**config.mk**
```make
export PLATFORM = ihp-sg13g2
export DESIGN_NAME = corevx_alu_wb
export DESIGN_NICKNAME = d
export VERILOG_FILES = /design/src/rtl/corevx_alu_wb.sv
export SDC_FILE = /design/constraint.sdc
export NUM_CORES = 1
export LEC_CHECK = 0
export BUFFER_PORTS_ARGS = -buffer_cell sg13g2_buf_2
export CAP_MARGIN = 25
export CORE_AREA = 24 24 206 209
export CTS_CLUSTER_DIAMETER = 150
export DETAILED_ROUTE_END_ITERATION = 10
export DIE_AREA = 0 0 230 233
export GPL_ROUTABILITY_DRIVEN = 1
export MAX_ROUTING_LAYER = Metal4
export PLACE_DENSITY = 0.9
export SLEW_MARGIN = 20
export SYNTH_ARGS = -nofsm -noshare
export SYNTH_HDL_FRONTEND = slang
export SYNTH_SLANG_ARGS = --single-unit
```
**constraint.sdc**
```tcl
create_clock -name clk -period 1.6 [get_ports clk]
set_input_delay 0.16 -clock clk [delete_from_list [all_inputs] [get_ports clk]]
set_output_delay 0.16 -clock clk [all_outputs]
set_load 0.005 [all_outputs]
```
**src/rtl/corevx_alu_wb.sv**
```systemverilog
// corevx_alu_wb: ALU writeback stage with a 2-entry skid buffer, register-file write port,
// illegal-instruction trap and wrapping retire counter. Define COREVX_WB_BYPASS_EN for forwarding.
module corevx_alu_wb #(
   parameter int unsigned COUNT_W    = 32,
   parameter logic [31:0] TRAP_CAUSE = 32'd2
) (
   input  logic               clk,
   input  logic               rst_n,
   input  logic               flush,
   input  logic               in_valid,
   output logic               in_ready,
   input  logic [31:0]        in_result,
   input  logic               in_unknown_op,
   input  logic [4:0]         in_rd,
   input  logic [31:0]        in_pc,
   output logic               rf_write,
   output logic [4:0]         rf_waddr,
   output logic [31:0]        rf_wdata,
   input  logic               rf_ready,
   output logic               trap_valid,
   output logic [31:0]        trap_pc,
   output logic [31:0]        trap_cause,
   input  logic               trap_ack,
   output logic [COUNT_W-1:0] retire_count,
   output logic [1:0]         byp_valid,
   output logic [9:0]         byp_rd,
   output logic [63:0]        byp_data
);

   typedef struct packed {
      logic [31:0] result;
      logic        unknown_op;
      logic [4:0]  rd;
      logic [31:0] pc;
   } entry_t;

   typedef enum logic [1:0] {EMPTY = 2'd0, ONE = 2'd1, TWO = 2'd2} occ_t;

   occ_t               state_q;
   entry_t             head_q;
   entry_t             skid_q;
   logic [COUNT_W-1:0] count_q;
   logic [COUNT_W-1:0] count_d;

   entry_t in_entry;
   logic   head_valid;
   logic   head_trap;
   logic   pop;
   logic   push;

   assign in_entry   = {in_result, in_unknown_op, in_rd, in_pc};
   assign head_valid = (state_q != EMPTY);
   assign head_trap  = head_valid && head_q.unknown_op;
   // x0 destinations retire without waiting for the register file.
   assign pop        = head_valid && !head_q.unknown_op && ((head_q.rd == 5'd0) || rf_ready);
   assign in_ready   = (state_q != TWO) && !head_trap;
   assign push       = in_valid && in_ready;
   assign count_d    = count_q + COUNT_W'(pop);

   always_ff @(posedge clk or negedge rst_n) begin
      if (!rst_n) begin
         state_q <= EMPTY;
         head_q  <= '0;
         skid_q  <= '0;
         count_q <= '0;
      end else begin
         // A write completing in a flush cycle still retires.
         count_q <= count_d;
         if (flush || (trap_ack && head_trap)) begin
            state_q <= EMPTY;
         end else begin
            case (state_q)
               EMPTY: begin
                  if (push) begin
                     head_q  <= in_entry;
                     state_q <= ONE;
                  end
               end
               ONE: begin
                  if (push && pop) begin
                     head_q <= in_entry;
                  end else if (pop) begin
                     state_q <= EMPTY;
                  end else if (push) begin
                     skid_q  <= in_entry;
                     state_q <= TWO;
                  end
               end
               TWO: begin
                  if (pop) begin
                     head_q  <= skid_q;
                     state_q <= ONE;
                  end
               end
               default: state_q <= EMPTY;
            endcase
         end
      end
   end

   assign rf_write     = head_valid && !head_q.unknown_op && (head_q.rd != 5'd0);
   assign rf_waddr     = rf_write ? head_q.rd : 5'd0;
   assign rf_wdata     = rf_write ? head_q.result : 32'd0;
   assign trap_valid   = head_trap;
   assign trap_pc      = head_trap ? head_q.pc : 32'd0;
   assign trap_cause   = head_trap ? TRAP_CAUSE : 32'd0;
   assign retire_count = count_q;

`ifdef COREVX_WB_BYPASS_EN
   entry_t [1:0] ent;
   logic   [1:0] ent_valid;

   assign ent[0]       = head_q;
   assign ent[1]       = skid_q;
   assign ent_valid[0] = head_valid;
   assign ent_valid[1] = (state_q == TWO);

   // Slot 1 (skid) is younger: consumers must prefer it when both rd fields match.
   for (genvar gi = 0; gi < 2; gi++) begin : g_byp
      logic fwd;
      assign fwd                     = ent_valid[gi] && !ent[gi].unknown_op && (ent[gi].rd != 5'd0);
      assign byp_valid[gi]           = fwd;
      assign byp_rd[gi*5 +: 5]       = fwd ? ent[gi].rd : 5'd0;
      assign byp_data[gi*32 +: 32]   = fwd ? ent[gi].result : 32'd0;
   end
`else
   assign byp_valid = 2'b00;
   assign byp_rd    = 10'd0;
   assign byp_data  = 64'd0;
`endif

endmodule
```
# Word level (Yosys, flattened, before mapping)
# Index checks and enable logic that the tools add are counted.
# totals
word_cells	59
register_bits	174
# classes
n_bitwise	3
n_mux	15
n_eq_ne	10
reduce_logical	20
add_sub_neg	1
# ops
op	n
70-bit 2-to-1 mux	3
70-bit one-hot mux with 3 select lines	1
32-bit 2-to-1 mux	2
32-bit by 1-bit adder with 32-bit output	1
2-bit 2-to-1 mux	7
5-bit AND reduction	2
3-bit != test (second input constant)	3
1-bit logical AND	8
2-bit != test (second input constant)	4
2-bit one-hot mux with 3 select lines	1
5-bit logical NOT	1
5-bit 2-to-1 mux	1
5-bit nonzero test	1
4-bit != test (second input constant)	1
4-bit AND reduction	1
1-bit NOT	3
3-bit nonzero test	1
2-bit by 1-bit equality test with 1-bit output (second input constant)	1
2-bit equality test (second input constant)	1
1-bit logical NOT	2
2-bit logical NOT	1
1-bit logical OR	2
2-bit nonzero test	1

# Depth between registers and ports, before layout
# Gate-level depths: netlist (run 1).
# depth
depth_word	10
ltp_mapped	10

# Worst setup path before layout (run 1)
# No wires, ideal clock.
# synth_path
path_kind	reg-to-reg
startpoint	register head_q[32] (netlist bit)
endpoint	register head_q[0] (netlist bit)
stages_incl_launch_ff	9
required_ps	1462
setup_time_ps	138
t_arrival_ps	1087
path_slack_ps	375
path_cell_list	dfrbpq_1 -> or2_1 -> a221oi_1 -> buf_4 -> nand3_1 -> and2_2 -> buf_16 -> buf_16 -> a221oi_1
# synth_via
elab_chain_cells	6
elab_cells_between_ends	7
cone_classes	eq/ne (2); reduce/logical (5)
# synth_lines
item	line	text
start, declared	40	entry_t head_q;
start signal, assigned	75	head_q <= in_entry;
start signal, assigned	81	head_q <= in_entry;
start signal, assigned	91	head_q <= skid_q;
5-bit logical NOT *	55	assign pop = head_valid && !head_q.unknown_op && ((head_q.rd == 5'd0) || rf_ready);
1-bit logical OR *	55	
1-bit logical AND *	55	
1-bit logical AND	80	if (push && pop) begin
2-bit != test (no line)	-	
5-bit AND reduction (no line) *	-	
# Mark *: on every way between the ends. The rest lies on a longest branch, timed or not.
# A chain may end at the register's enable or synchronous reset.

# Worst setup path after layout (run 1)
# layout_path
startpoint	register head_q[32] (netlist bit)
endpoint	register head_q[3] (netlist bit)
# The elaborated chain is that of the path after synthesis.

==> flow_metrics.env, run 1 <==
export IMPL_result_of_the_run="complete, but fails checks"
export IMPL_violations="fanout limit"
export IMPL_reg2reg_depth=8
export IMPL_global_route_usage_total=0.144
export IMPL_initial_utilization=0.535
export IMPL_metal3_length_mm=17.9
export IMPL_final_core_utilization=0.668
export IMPL_tap_cells=0
export IMPL_timing_worst_slew_pin_value_ns=0.295
export IMPL_gp_congestion=0.696
export IMPL_globalRouteOverflowTotal=0
export IMPL_vdd_ir_drop_max_uv=7400
export IMPL_leakage_nw=875
export IMPL_start_kind="flip-flop"
export IMPL_die_width_um=230
export IMPL_avgViaCountPerCell=5.90
export IMPL_cp_endpoint="head_q[3]$_DFFE_PN0P_"
export IMPL_wl_mm=43.2
export IMPL_die_area_mm2=0.0536
export IMPL_min_delay_path_class="primary input to flip-flop"
export IMPL_critPathArrivalTime_ns=1.76
export IMPL_timing_final_crit_share=0.956
export IMPL_cts_root_buffer_cell="buf_8"
export IMPL_critical_path_cell_count=8
export IMPL_postSynthCellCount=967
export IMPL_drc=0
export IMPL_worstSkewPairLatency_ns=0.37
export IMPL_cts_num_sinks=174
export IMPL_rr_endpoint="head_q[3]$_DFFE_PN0P_"
export IMPL_postRouteAntennaNets=0
export IMPL_end_kind="flip-flop"
export IMPL_final_min_clock_period_ns=1.53
export IMPL_worstPathCellList="or2_1, a221oi_1, nand3_1, buf_1, nand3_1, buf_2, buf_1, a221oi_1"
export IMPL_tritoncts="done"
export IMPL_vias_in_the_first_global_route=8280
export IMPL_maxClockFrequency_mhz=654
export IMPL_fin_skew_ns=0.00871
export IMPL_detailed_place_hpwl_mm=32.2
export IMPL_critical_path_max_fanout=8
export IMPL_placement_rows=48
export IMPL_final_cells=1355
export IMPL_max_cap_viol_count=0
export IMPL_power_density_relative_to_cell_area_mw_per_mm2=762
export IMPL_worst_path_dominant_cell_family="buffers and inverters"
export IMPL_area_of_the_mapped_netlist_mm2=0.0177
export IMPL_num_vias=8000
export IMPL_detail_route_first_pass_iterations=4
export IMPL_n_antenna_cell=0
export IMPL_post_synth_num_cell_types=36
export IMPL_critical_path_max_stage_delay_ns=0.22
export IMPL_grt_pass1_wl_mm=63.8
export IMPL_synth_yosys_warnings=1
export IMPL_cts_buffers=49
export IMPL_worst_endpoint_required_ns=1.83
export IMPL_final_hold_viol_count=0
export IMPL_dp_cells=1213
export IMPL_clock_path_buffers=3
export IMPL_syn2layout_area_growth_pct=24.8
export IMPL_grt_antenna_before_repair=0
export IMPL_synth_seq_cells=174
export IMPL_fraction_of_final_layout_cells_with_drive_strength_greater_than_1=0.215
export IMPL_clk_pin_slew_ns=0.03
export IMPL_worst_slew_margin_rel=0.882
export IMPL_wl_metal2_mm=23.4
export IMPL_number_of_max_fanout_violations_in_the_final_report=1
export IMPL_synthesis_area_per_instance_um2=18.3
export IMPL_initial_drc_count=463
export IMPL_timing_max_transition_violations_final=0
export IMPL_ios=288
export IMPL_worst_r2r_setup_slack_ns=0.07
export IMPL_avgRoutedWirePerCell_um=31.9
export IMPL_synth_ff_type="dfrbpq_1"
export IMPL_die_height_um=233
export IMPL_cp_num_buf_inv=3
export IMPL_p_total_w=0.0168
export IMPL_synth_sequential_area_ratio=0.482
export IMPL_worstReg2RegStart="head_q[32]$_DFFE_PN0P_"
export IMPL_grt_start_max_net_pins=17
export IMPL_port_buffers=180
export IMPL_crit_slowest_cell="a221oi_1"
export IMPL_critPathLaunch="head_q[32]$_DFFE_PN0P_"
export IMPL_metal4RoutedLength_mm=1.92
export IMPL_final_setup_tns_ns=0
export IMPL_final_nets=1419
export IMPL_core_area_mm2=0.0330
export IMPL_cts_htree_levels=5
export IMPL_number_of_endpoints_failing_setup_at_the_final_stage=0
export IMPL_criticalPathCategory="flip-flop to flip-flop"
## per-layer routing
layer   vias to the layer above  share of wire  track usage
Metal5                        -              0            -
Metal4                        0          0.044      0.00631
Metal3                      268           0.41        0.154
Metal2                     3724           0.54        0.269
Metal1                     4008              -            -
## cells in the final DEF (no fill, tap or decap), drive strengths merged, types with 4 or more instances in the layout
| master | Yosys | final |
|---|---|---|
| buf | 180 | 380 |
| nor2 | 217 | 217 |
| dfrbpq | 174 | 174 |
| mux2 | 140 | 140 |
| tielo | 1 | 107 |
| and2 | 74 | 74 |
| a221oi | 72 | 72 |
| dlygate4sd3 | 0 | 71 |
| xnor2 | 24 | 24 |
| inv | 4 | 18 |
| nand2 | 15 | 15 |
| nand3 | 13 | 13 |
| nand4 | 11 | 11 |
| xor2 | 8 | 8 |
| a21oi | 7 | 7 |
| and4 | 6 | 6 |
| nor3 | 5 | 5 |
| and3 | 4 | 4 |
## through the flow
stage,cell area (µm²),hold slack (ns),setup slack (ns)
2_1_floorplan,18400,0.257,0.375
3_3_place_gp,19100,0.267,0.179
3_5_place_dp,19200,0.271,-0.213
4_1_cts,21900,0.00217,0.00137
5_1_grt,22100,0.0754,-0.0132
6_report,22100,0.0776,0.0699
## worst reg2reg max path, stage by stage, from the launching register on
cell and delay, ns:
dfrbpq_1 0.20, or2_1 0.13, a221oi_1 0.22, nand3_1 0.17, buf_1 0.11, nand3_1 0.07
buf_2 0.14, buf_1 0.21, a221oi_1 0.13
## cell usage after synthesis (2+ instances only)
cell | instances | area share
buf_4 | 12 | 0.0099
nand2b_1 | 2 | 0.0010
and2_1 | 73 | 0.037
nor2_1 | 214 | 0.088
xor2_1 | 8 | 0.0066
nor2_2 | 3 | 0.0018
buf_8 | 21 | 0.028
mux2_1 | 131 | 0.13
buf_1 | 137 | 0.056
and4_1 | 6 | 0.0049
nand4_1 | 11 | 0.0068
a221oi_1 | 72 | 0.059
nor3_1 | 5 | 0.0026
xnor2_1 | 24 | 0.020
inv_1 | 2 | 0.00062
buf_2 | 2 | 0.0010
nand3_1 | 13 | 0.0067
nand2_1 | 15 | 0.0062
a21oi_1 | 6 | 0.0031
dfrbpq_1 | 174 | 0.48
dlygate4sd1_1 | 2 | 0.0016
buf_16 | 8 | 0.021
mux2_2 | 9 | 0.010
and3_1 | 4 | 0.0029
o21ai_1 | 2 | 0.0010
## sequential cells by signal (all words and copies together) (netlist names)
name and cells:
skid_q 70, head_q 70, state_q 2, retire_count 32
## repair_timing
item	CTS	global route
endpoints found under the setup margin	66	68
endpoints found under the hold margin	70	1
resized for setup	17	12
pin swaps	0	2
cloned	0	0
hold buffers	70	1
setup buffers	2	6
## worst min-delay path by stage
stage / startpoint / end / slack (ns) / cells after the start
finish: rf_ready / state_q[1]$_DFFE_PN0P_ / 0.08 / 4
global route: rf_ready / state_q[1]$_DFFE_PN0P_ / 0.08 / 4
CTS: in_result[3] / skid_q[41]$_DFFE_PN0P_ / 0.002 / 2
detailed placement: retire_count[31]$_DFF_PN0_ / retire_count[31]$_DFF_PN0_ / 0.27 / 1
global placement: retire_count[31]$_DFF_PN0_ / retire_count[31]$_DFF_PN0_ / 0.27 / 1
floorplan: rst_n / head_q[0]$_DFFE_PN0P_ / 0.26 / 0
## area by class of cell
| cell class | count | area (µm²) |
|---|---|---|
| Clock buffer | 49 | 1500 |
| Clock inverter | 14 | 76.2 |
| Fill cell | 1459 | 11000 |
| Inverter | 4 | 29.0 |
| Multi-Input combinational cell | 605 | 7030 |
| Sequential cell | 174 | 8530 |
| Tie cell | 107 | 777 |
| Timing Repair Buffer | 402 | 4110 |
## cell families after synthesis
logic type | count (synthesis) | share of synthesized area
AOI/OAI and AO/OA | 82 | 0.0649
xor gates and xnor gates | 32 | 0.0263
buffers and inverters | 187 | 0.120
DFF | 174 | 0.482
muxes | 140 | 0.145
other | 1 | 0.000411
and+or+nand+nor | 351 | 0.161
## report_power, final
part	total (W)	switching (W)	internal [W]
registers	0.00918	0.000840	0.00833
logic	0.00317	0.00149	0.00168
clock network	0.00446	0.00147	0.00299
Power figures use the tool's default switching activity.
==> run 2: changes to the inputs <==
--- a/config.mk
+++ b/config.mk
@@ -13,7 +13,7 @@
 export DIE_AREA = 0 0 230 233
 export GPL_ROUTABILITY_DRIVEN = 1
 export MAX_ROUTING_LAYER = Metal4
-export PLACE_DENSITY = 0.9
+export PLACE_DENSITY = 0.83
 export SLEW_MARGIN = 20
 export SYNTH_ARGS = -nofsm -noshare
 export SYNTH_HDL_FRONTEND = slang
==> run 2 against run 1 <==
The run still ends with fanout limit unresolved. Non-clock buffer count increased by 2. Wire length shrank 5.0%. Combinational power is essentially flat. Hold slack worse by 0.053 ns. Clock power about the same. Critical path depth did not move. Design area about the same. Clock-buffer cell count is the same. Via count is 1.4% lower. Clock skew fell by 0.0031 ns. Worst setup slack better by 0.0077 ns. Critical endpoint is now head_q[54]$_DFFE_PN0P_. Largest power group unchanged. Highest routed layer unchanged.
==> flow_metrics.env, run 2 (same netlist as run 1, synthesis figures left out) <==
export IMPL_min_delay_path_class="primary input to flip-flop"
export IMPL_fin_skew_ns=0.00559
export IMPL_ios=288
export IMPL_final_core_utilization=0.668
export IMPL_worstSkewPairLatency_ns=0.37
export IMPL_worstHoldStart="in_valid"
export IMPL_number_of_endpoints_failing_setup_at_the_final_stage=0
export IMPL_timing_final_crit_share=0.952
export IMPL_worst_path_dominant_cell_family="buffers and inverters"
export IMPL_clock_path_buffers=3
export IMPL_clk_pin_slew_ns=0.03
export IMPL_metal4RoutedLength_mm=1.71
export IMPL_vias_in_the_first_global_route=8324
export IMPL_global_route_usage_total=0.137
export IMPL_placement_rows=48
export IMPL_tap_cells=0
export IMPL_crit_slowest_cell="nand2_1"
export IMPL_die_width_um=230
export IMPL_detail_route_first_pass_iterations=5
export IMPL_maxClockFrequency_mhz=657
export IMPL_timing_worst_slew_pin_value_ns=0.310
export IMPL_min_delay_worst_endpoint="state_q[0]$_DFFE_PN0P_"
export IMPL_grt_antenna_before_repair=0
export IMPL_grt_pass1_wl_mm=61.1
export IMPL_initial_utilization=0.535
export IMPL_worst_slew_margin_rel=0.876
export IMPL_grt_start_max_net_pins=17
export IMPL_fraction_of_final_layout_cells_with_drive_strength_greater_than_1=0.213
export IMPL_max_cap_viol_count=0
export IMPL_most_common_cell_after_layout_fill_and_taps_aside="nor2_1"
export IMPL_start_kind="flip-flop"
export IMPL_reg2reg_depth=8
export IMPL_gp_congestion=0.686
export IMPL_n_antenna_cell=0
export IMPL_timing_max_transition_violations_final=0
export IMPL_most_used_cells_in_the_layout_excluding_fill_and_tap_cells="nor2_1, buf_2, dfrbpq_1, mux2_1, buf_1"
export IMPL_cts_num_sinks=174
export IMPL_leakage_nw=871
export IMPL_metal3_length_mm=17.1
export IMPL_criticalPathCategory="flip-flop to flip-flop"
export IMPL_pre_cts_slack_ns=0.0819
export IMPL_result_of_the_run="complete, but fails checks"
export IMPL_avgViaCountPerCell=5.81
export IMPL_globalRouteOverflowTotal=0
export IMPL_rr_endpoint="head_q[54]$_DFFE_PN0P_"
export IMPL_worst_r2r_setup_slack_ns=0.08
export IMPL_cp_num_buf_inv=4
export IMPL_cts_root_buffer_cell="buf_8"
export IMPL_final_nets=1421
export IMPL_cts_buffers=49
export IMPL_worstReg2RegStart="state_q[1]$_DFFE_PN0P_"
export IMPL_die_area_mm2=0.0536
export IMPL_worstPathCellList="buf_1, buf_1, nand2_1, buf_4, buf_2, mux2_1, nor2_1, a221oi_1"
export IMPL_violations="fanout limit"
export IMPL_wl_metal2_mm=22.2
export IMPL_die_height_um=233
export IMPL_placement_cell_area_mm2=0.0191
export IMPL_detailed_place_hpwl_mm=31.5
export IMPL_critPathArrivalTime_ns=1.74
export IMPL_number_of_max_fanout_violations_in_the_final_report=1
export IMPL_power_density_relative_to_cell_area_mw_per_mm2=761
export IMPL_drc=0
export IMPL_timing_final_ws_setup_ns=0.0776
export IMPL_vdd_ir_drop_max_uv=7260
export IMPL_avgRoutedWirePerCell_um=30.2
export IMPL_path_common_cell="buf_1"
export IMPL_syn2layout_area_growth_pct=24.9
export IMPL_tritoncts="done"
export IMPL_final_min_clock_period_ns=1.52
export IMPL_final_area_mm2=0.0221
export IMPL_critical_path_max_stage_delay_ns=0.26
export IMPL_worst_endpoint_required_ns=1.82
export IMPL_wl_mm=41.0
export IMPL_core_area_mm2=0.0330
export IMPL_cts_htree_levels=5
export IMPL_port_buffers=180
export IMPL_whs_path_depth=3
export IMPL_critical_path_max_fanout=8
export IMPL_num_vias=7889
export IMPL_end_kind="flip-flop"
export IMPL_initial_drc_count=506
export IMPL_postRouteAntennaNets=0
export IMPL_final_hold_viol_count=0
-- run 2: how the worst max path moves through the flow --
stage                           startpoint                    endpoint  depth (start not counted)
finish              state_q[1]$_DFFE_PN0P_      head_q[54]$_DFFE_PN0P_                          8
global route        state_q[1]$_DFFE_PN0P_      head_q[66]$_DFFE_PN0P_                          9
CTS                 state_q[0]$_DFFE_PN0P_                 trap_pc[24]                          8
detailed placement  state_q[0]$_DFFE_PN0P_                 trap_pc[24]                          8
global placement    state_q[0]$_DFFE_PN0P_  retire_count[15]$_DFF_PN0_                          8
floorplan           head_q[32]$_DFFE_PN0P_       head_q[0]$_DFFE_PN0P_                          8
-- run 2: through the flow --
| stage | hold WS (ns) | setup TNS [ns] | total power [W] | cells |
|---|---|---|---|---|
| 3_5_place_dp | 0.270 | 0 | 0.0120 | 1212 |
| 4_1_cts | 0.00286 | 0 | 0.0166 | 1346 |
| 6_report | 0.0246 | 0 | 0.0168 | 1357 |
| 5_1_grt | 0.00312 | -0.0197 | 0.0175 | 1357 |
| 2_1_floorplan | 0.257 | 0 | 0.0111 | 1073 |
| 3_3_place_gp | 0.265 | 0 | 0.0119 | 1212 |
-- run 2: worst register-to-register path: cells and delay by family (launching register included) --
family | cells | stage delay, ns
multiplexers | 1 | 0.17
buffers and inverters | 4 | 0.54
AND/OR/NAND/NOR | 2 | 0.30
flip-flops | 1 | 0.21
AO/OA/AOI/OAI | 1 | 0.15
-- run 2: area by class of cell --
type,count,area [µm²]
multi-input combinational,605,7040
sequential,174,8530
tie,107,777
inverter,4,29.0
clock inverter,14,76.2
fill,1494,10900
clock buffer,49,1500
timing repair buffer,404,4100
-- run 2: routing by layer --
layer   GRT usage  up-vias  part of all wire
Metal3      0.150      265              0.42
Metal5          -        -                 0
Metal2      0.253     3620              0.54
Metal1          -     4004                 -
Metal4    0.00308        0             0.042
-- run 2: repair_timing --
action | 4_1_cts | 5_1_grt
gates resized for setup | 15 | 15
setup buffers | 3 | 9
hold buffers | 68 | 2
setup endpoints to repair | 41 | 74
hold endpoints to repair | 68 | 2
pin swaps | 1 | 3
-- run 2: power breakdown --
part           switching, W  internal (W)
clock network       0.00144       0.00299
logic               0.00150       0.00169
registers          0.000833       0.00834
==> run 3: changes to the inputs <==
--- a/config.mk
+++ b/config.mk
@@ -7,13 +7,14 @@
 export LEC_CHECK = 0
 export BUFFER_PORTS_ARGS = -buffer_cell sg13g2_buf_2
 export CAP_MARGIN = 25
-export CORE_AREA = 24 24 206 209
+export CORE_AREA = 24 24 205 208
+export CTS_BUF_LIST = sg13g2_buf_4
 export CTS_CLUSTER_DIAMETER = 150
 export DETAILED_ROUTE_END_ITERATION = 10
-export DIE_AREA = 0 0 230 233
+export DIE_AREA = 0 0 229 232
 export GPL_ROUTABILITY_DRIVEN = 1
 export MAX_ROUTING_LAYER = Metal4
-export PLACE_DENSITY = 0.83
+export PLACE_DENSITY = 0.84
 export SLEW_MARGIN = 20
 export SYNTH_ARGS = -nofsm -noshare
 export SYNTH_HDL_FRONTEND = slang
==> run 3 against run 2 <==
The flow still finishes with violations (fanout limit). Highest routed layer unchanged. Largest power group unchanged. Largest cell class unchanged. Design area shrank 3.3%. Sequential power fell by 0.5%. Non-clock buffer count is the same. Maximum frequency is 2.9% higher. Clock-buffer cell count is the same. Worst setup slack improved by 0.043 ns.
==> flow_metrics.env, run 3 (same netlist as run 1, synthesis figures left out) <==
export IMPL_result_of_the_run="complete, but fails checks"
export IMPL_violations="fanout limit"
export IMPL_power_density_relative_to_cell_area_mw_per_mm2=680
export IMPL_avgRoutedWirePerCell_um=30.1
export IMPL_detailed_place_hpwl_mm=31.2
export IMPL_globalRouteOverflowTotal=0
export IMPL_crit_slowest_cell="dfrbpq_2"
export IMPL_criticalPathCategory="flip-flop to flip-flop"
export IMPL_die_height_um=232
export IMPL_n_antenna_cell=0
export IMPL_maxClockFrequency_mhz=676
export IMPL_cts_num_sinks=174
export IMPL_tritoncts="done"
export IMPL_placement_cell_area_mm2=0.0192
export IMPL_fraction_of_final_layout_cells_with_drive_strength_greater_than_1=0.224
export IMPL_worstHoldStart="rf_ready"
export IMPL_global_route_usage_total=0.138
export IMPL_cts_buffers=49
export IMPL_worstReg2RegStart="state_q[0]$_DFFE_PN0P_"
export IMPL_pre_cts_slack_ns=0.0759
export IMPL_gp_congestion=0.680
export IMPL_vdd_ir_drop_max_uv=9470
export IMPL_leakage_nw=873
export IMPL_core_area_mm2=0.0328
export IMPL_rr_endpoint="head_q[30]$_DFFE_PN0P_"
export IMPL_number_of_endpoints_failing_setup_at_the_final_stage=0
export IMPL_reg2reg_depth=8
export IMPL_worst_endpoint_required_ns=1.85
export IMPL_avgViaCountPerCell=5.86
export IMPL_initial_drc_count=530
export IMPL_drc=0
export IMPL_worstPathCellList="buf_2, inv_4, a221oi_1, nand3_1, and2_2, buf_2, buf_1, a221oi_1"
export IMPL_clk_pin_slew_ns=0.05
export IMPL_final_area_mm2=0.0213
export IMPL_timing_final_crit_share=0.925
export IMPL_critPathArrivalTime_ns=1.73
export IMPL_cts_htree_levels=5
export IMPL_worst_r2r_setup_slack_ns=0.12
export IMPL_grt_antenna_before_repair=0
export IMPL_most_common_cell_after_layout_fill_and_taps_aside="nor2_1"
export IMPL_die_area_mm2=0.0531
export IMPL_initial_utilization=0.538
export IMPL_final_setup_tns_ns=0
export IMPL_timing_final_ws_setup_ns=0.120
export IMPL_worstSkewPairLatency_ns=0.40
export IMPL_fin_skew_ns=0.0146
export IMPL_postRouteAntennaNets=0
export IMPL_worst_slew_margin_rel=0.895
export IMPL_syn2layout_area_growth_pct=20.7
export IMPL_min_delay_path_class="primary input to flip-flop"
export IMPL_critical_path_max_fanout=8
export IMPL_final_nets=1421
export IMPL_timing_max_transition_violations_final=0
export IMPL_wl_mm=40.8
export IMPL_unrepaired_setup_endpoints_after_global_routing="no"
export IMPL_grt_start_max_net_pins=17
export IMPL_vias_in_the_first_global_route=8148
export IMPL_grt_pass1_wl_mm=61.1
export IMPL_max_cap_viol_count=0
export IMPL_tap_cells=0
export IMPL_placement_rows=48
export IMPL_number_of_max_fanout_violations_in_the_final_report=1
export IMPL_most_used_cells_in_the_layout_excluding_fill_and_tap_cells="nor2_1, buf_2, dfrbpq_1, mux2_1, tielo"
export IMPL_final_min_clock_period_ns=1.48
export IMPL_clock_path_buffers=3
export IMPL_timing_worst_slew_pin_value_ns=0.263
export IMPL_die_width_um=229
export IMPL_port_buffers=180
export IMPL_num_vias=7954
export IMPL_start_kind="flip-flop"
export IMPL_whs_path_depth=4
export IMPL_detail_route_first_pass_iterations=5
export IMPL_cts_root_buffer_cell="buf_4"
export IMPL_ios=288
export IMPL_min_delay_worst_endpoint="state_q[1]$_DFFE_PN0P_"
export IMPL_end_kind="flip-flop"
export IMPL_final_hold_viol_count=0
export IMPL_critical_path_max_stage_delay_ns=0.20
run 3: changes by cell type in the layout (fill, tap and decap cells not counted):
cell           before  now
and2_1             71   73
and2_2              3    1
and4_1              6    5
and4_2              0    1
buf_1             121  103
buf_16             16    0
buf_2             196  211
buf_4              11   61
buf_8              39    7
dlygate4sd3_1      70   71
nor2_1            213  214
nor2_2              4    3
run 3: worst max-delay path: cells and delay by family (launching register included):
kind,cells,cell delay [ns]
DFF,1,0.20
and+or+nand+nor,2,0.34
AOI/OAI and AO/OA,2,0.37
buffers and inverters,4,0.43
run 3: worst max path at each step:
stage                                        end  slack (ns)                    from
final                     head_q[30]$_DFFE_PN0P_        0.12  state_q[0]$_DFFE_PN0P_
after detailed placement  head_q[57]$_DFFE_PN0P_        0.08  state_q[0]$_DFFE_PN0P_
after floorplan            head_q[0]$_DFFE_PN0P_        0.37  head_q[32]$_DFFE_PN0P_
after global routing                 trap_pc[28]       0.003  state_q[1]$_DFFE_PN0P_
after CTS                           rf_wdata[19]        0.02  state_q[1]$_DFFE_PN0P_
after global placement               trap_pc[26]        0.14  state_q[0]$_DFFE_PN0P_
run 3: stage by stage:
stage               utilization  total power (W)  std cells  hold slack, ns
floorplan                     -           0.0111       1073           0.257
global placement          0.583           0.0118       1207           0.267
detailed placement        0.583           0.0120       1207           0.273
CTS                       0.644           0.0144       1344          0.0235
global route              0.649           0.0152       1357          0.0201
finish                    0.649           0.0145       1357          0.0467
run 3: power by group:
group          internal (W)  switching [W]  total (W)
registers           0.00831       0.000806    0.00912
clock network       0.00115        0.00109    0.00224
logic               0.00168        0.00145    0.00313
total                0.0111        0.00335     0.0145
run 3: cell type report:
type,count,area [µm²]
clock buffer,49,711
clock inverter,14,76.2
inverter,4,29.0
multi-input combinational,605,7040
timing repair buffer,404,4160
fill,1565,11500
tie,107,777
sequential,174,8530
run 3: layer usage:
layer	vias to the layer above	routed length (µm)	global-route usage
Metal1	3997	-	-
Metal2	3733	22200	0.254
Metal3	224	17400	0.152
Metal4	0	1230	0.00309
Metal5	-	0	-
run 3: what timing repair did:
action / CTS / global route
pin swaps: 1 / 3
hold buffers: 71 / 0
gates resized for setup: 12 / 15
setup buffers: 3 / 13
endpoints found under the hold margin: 71 / 0
endpoints found under the setup margin: 55 / 94
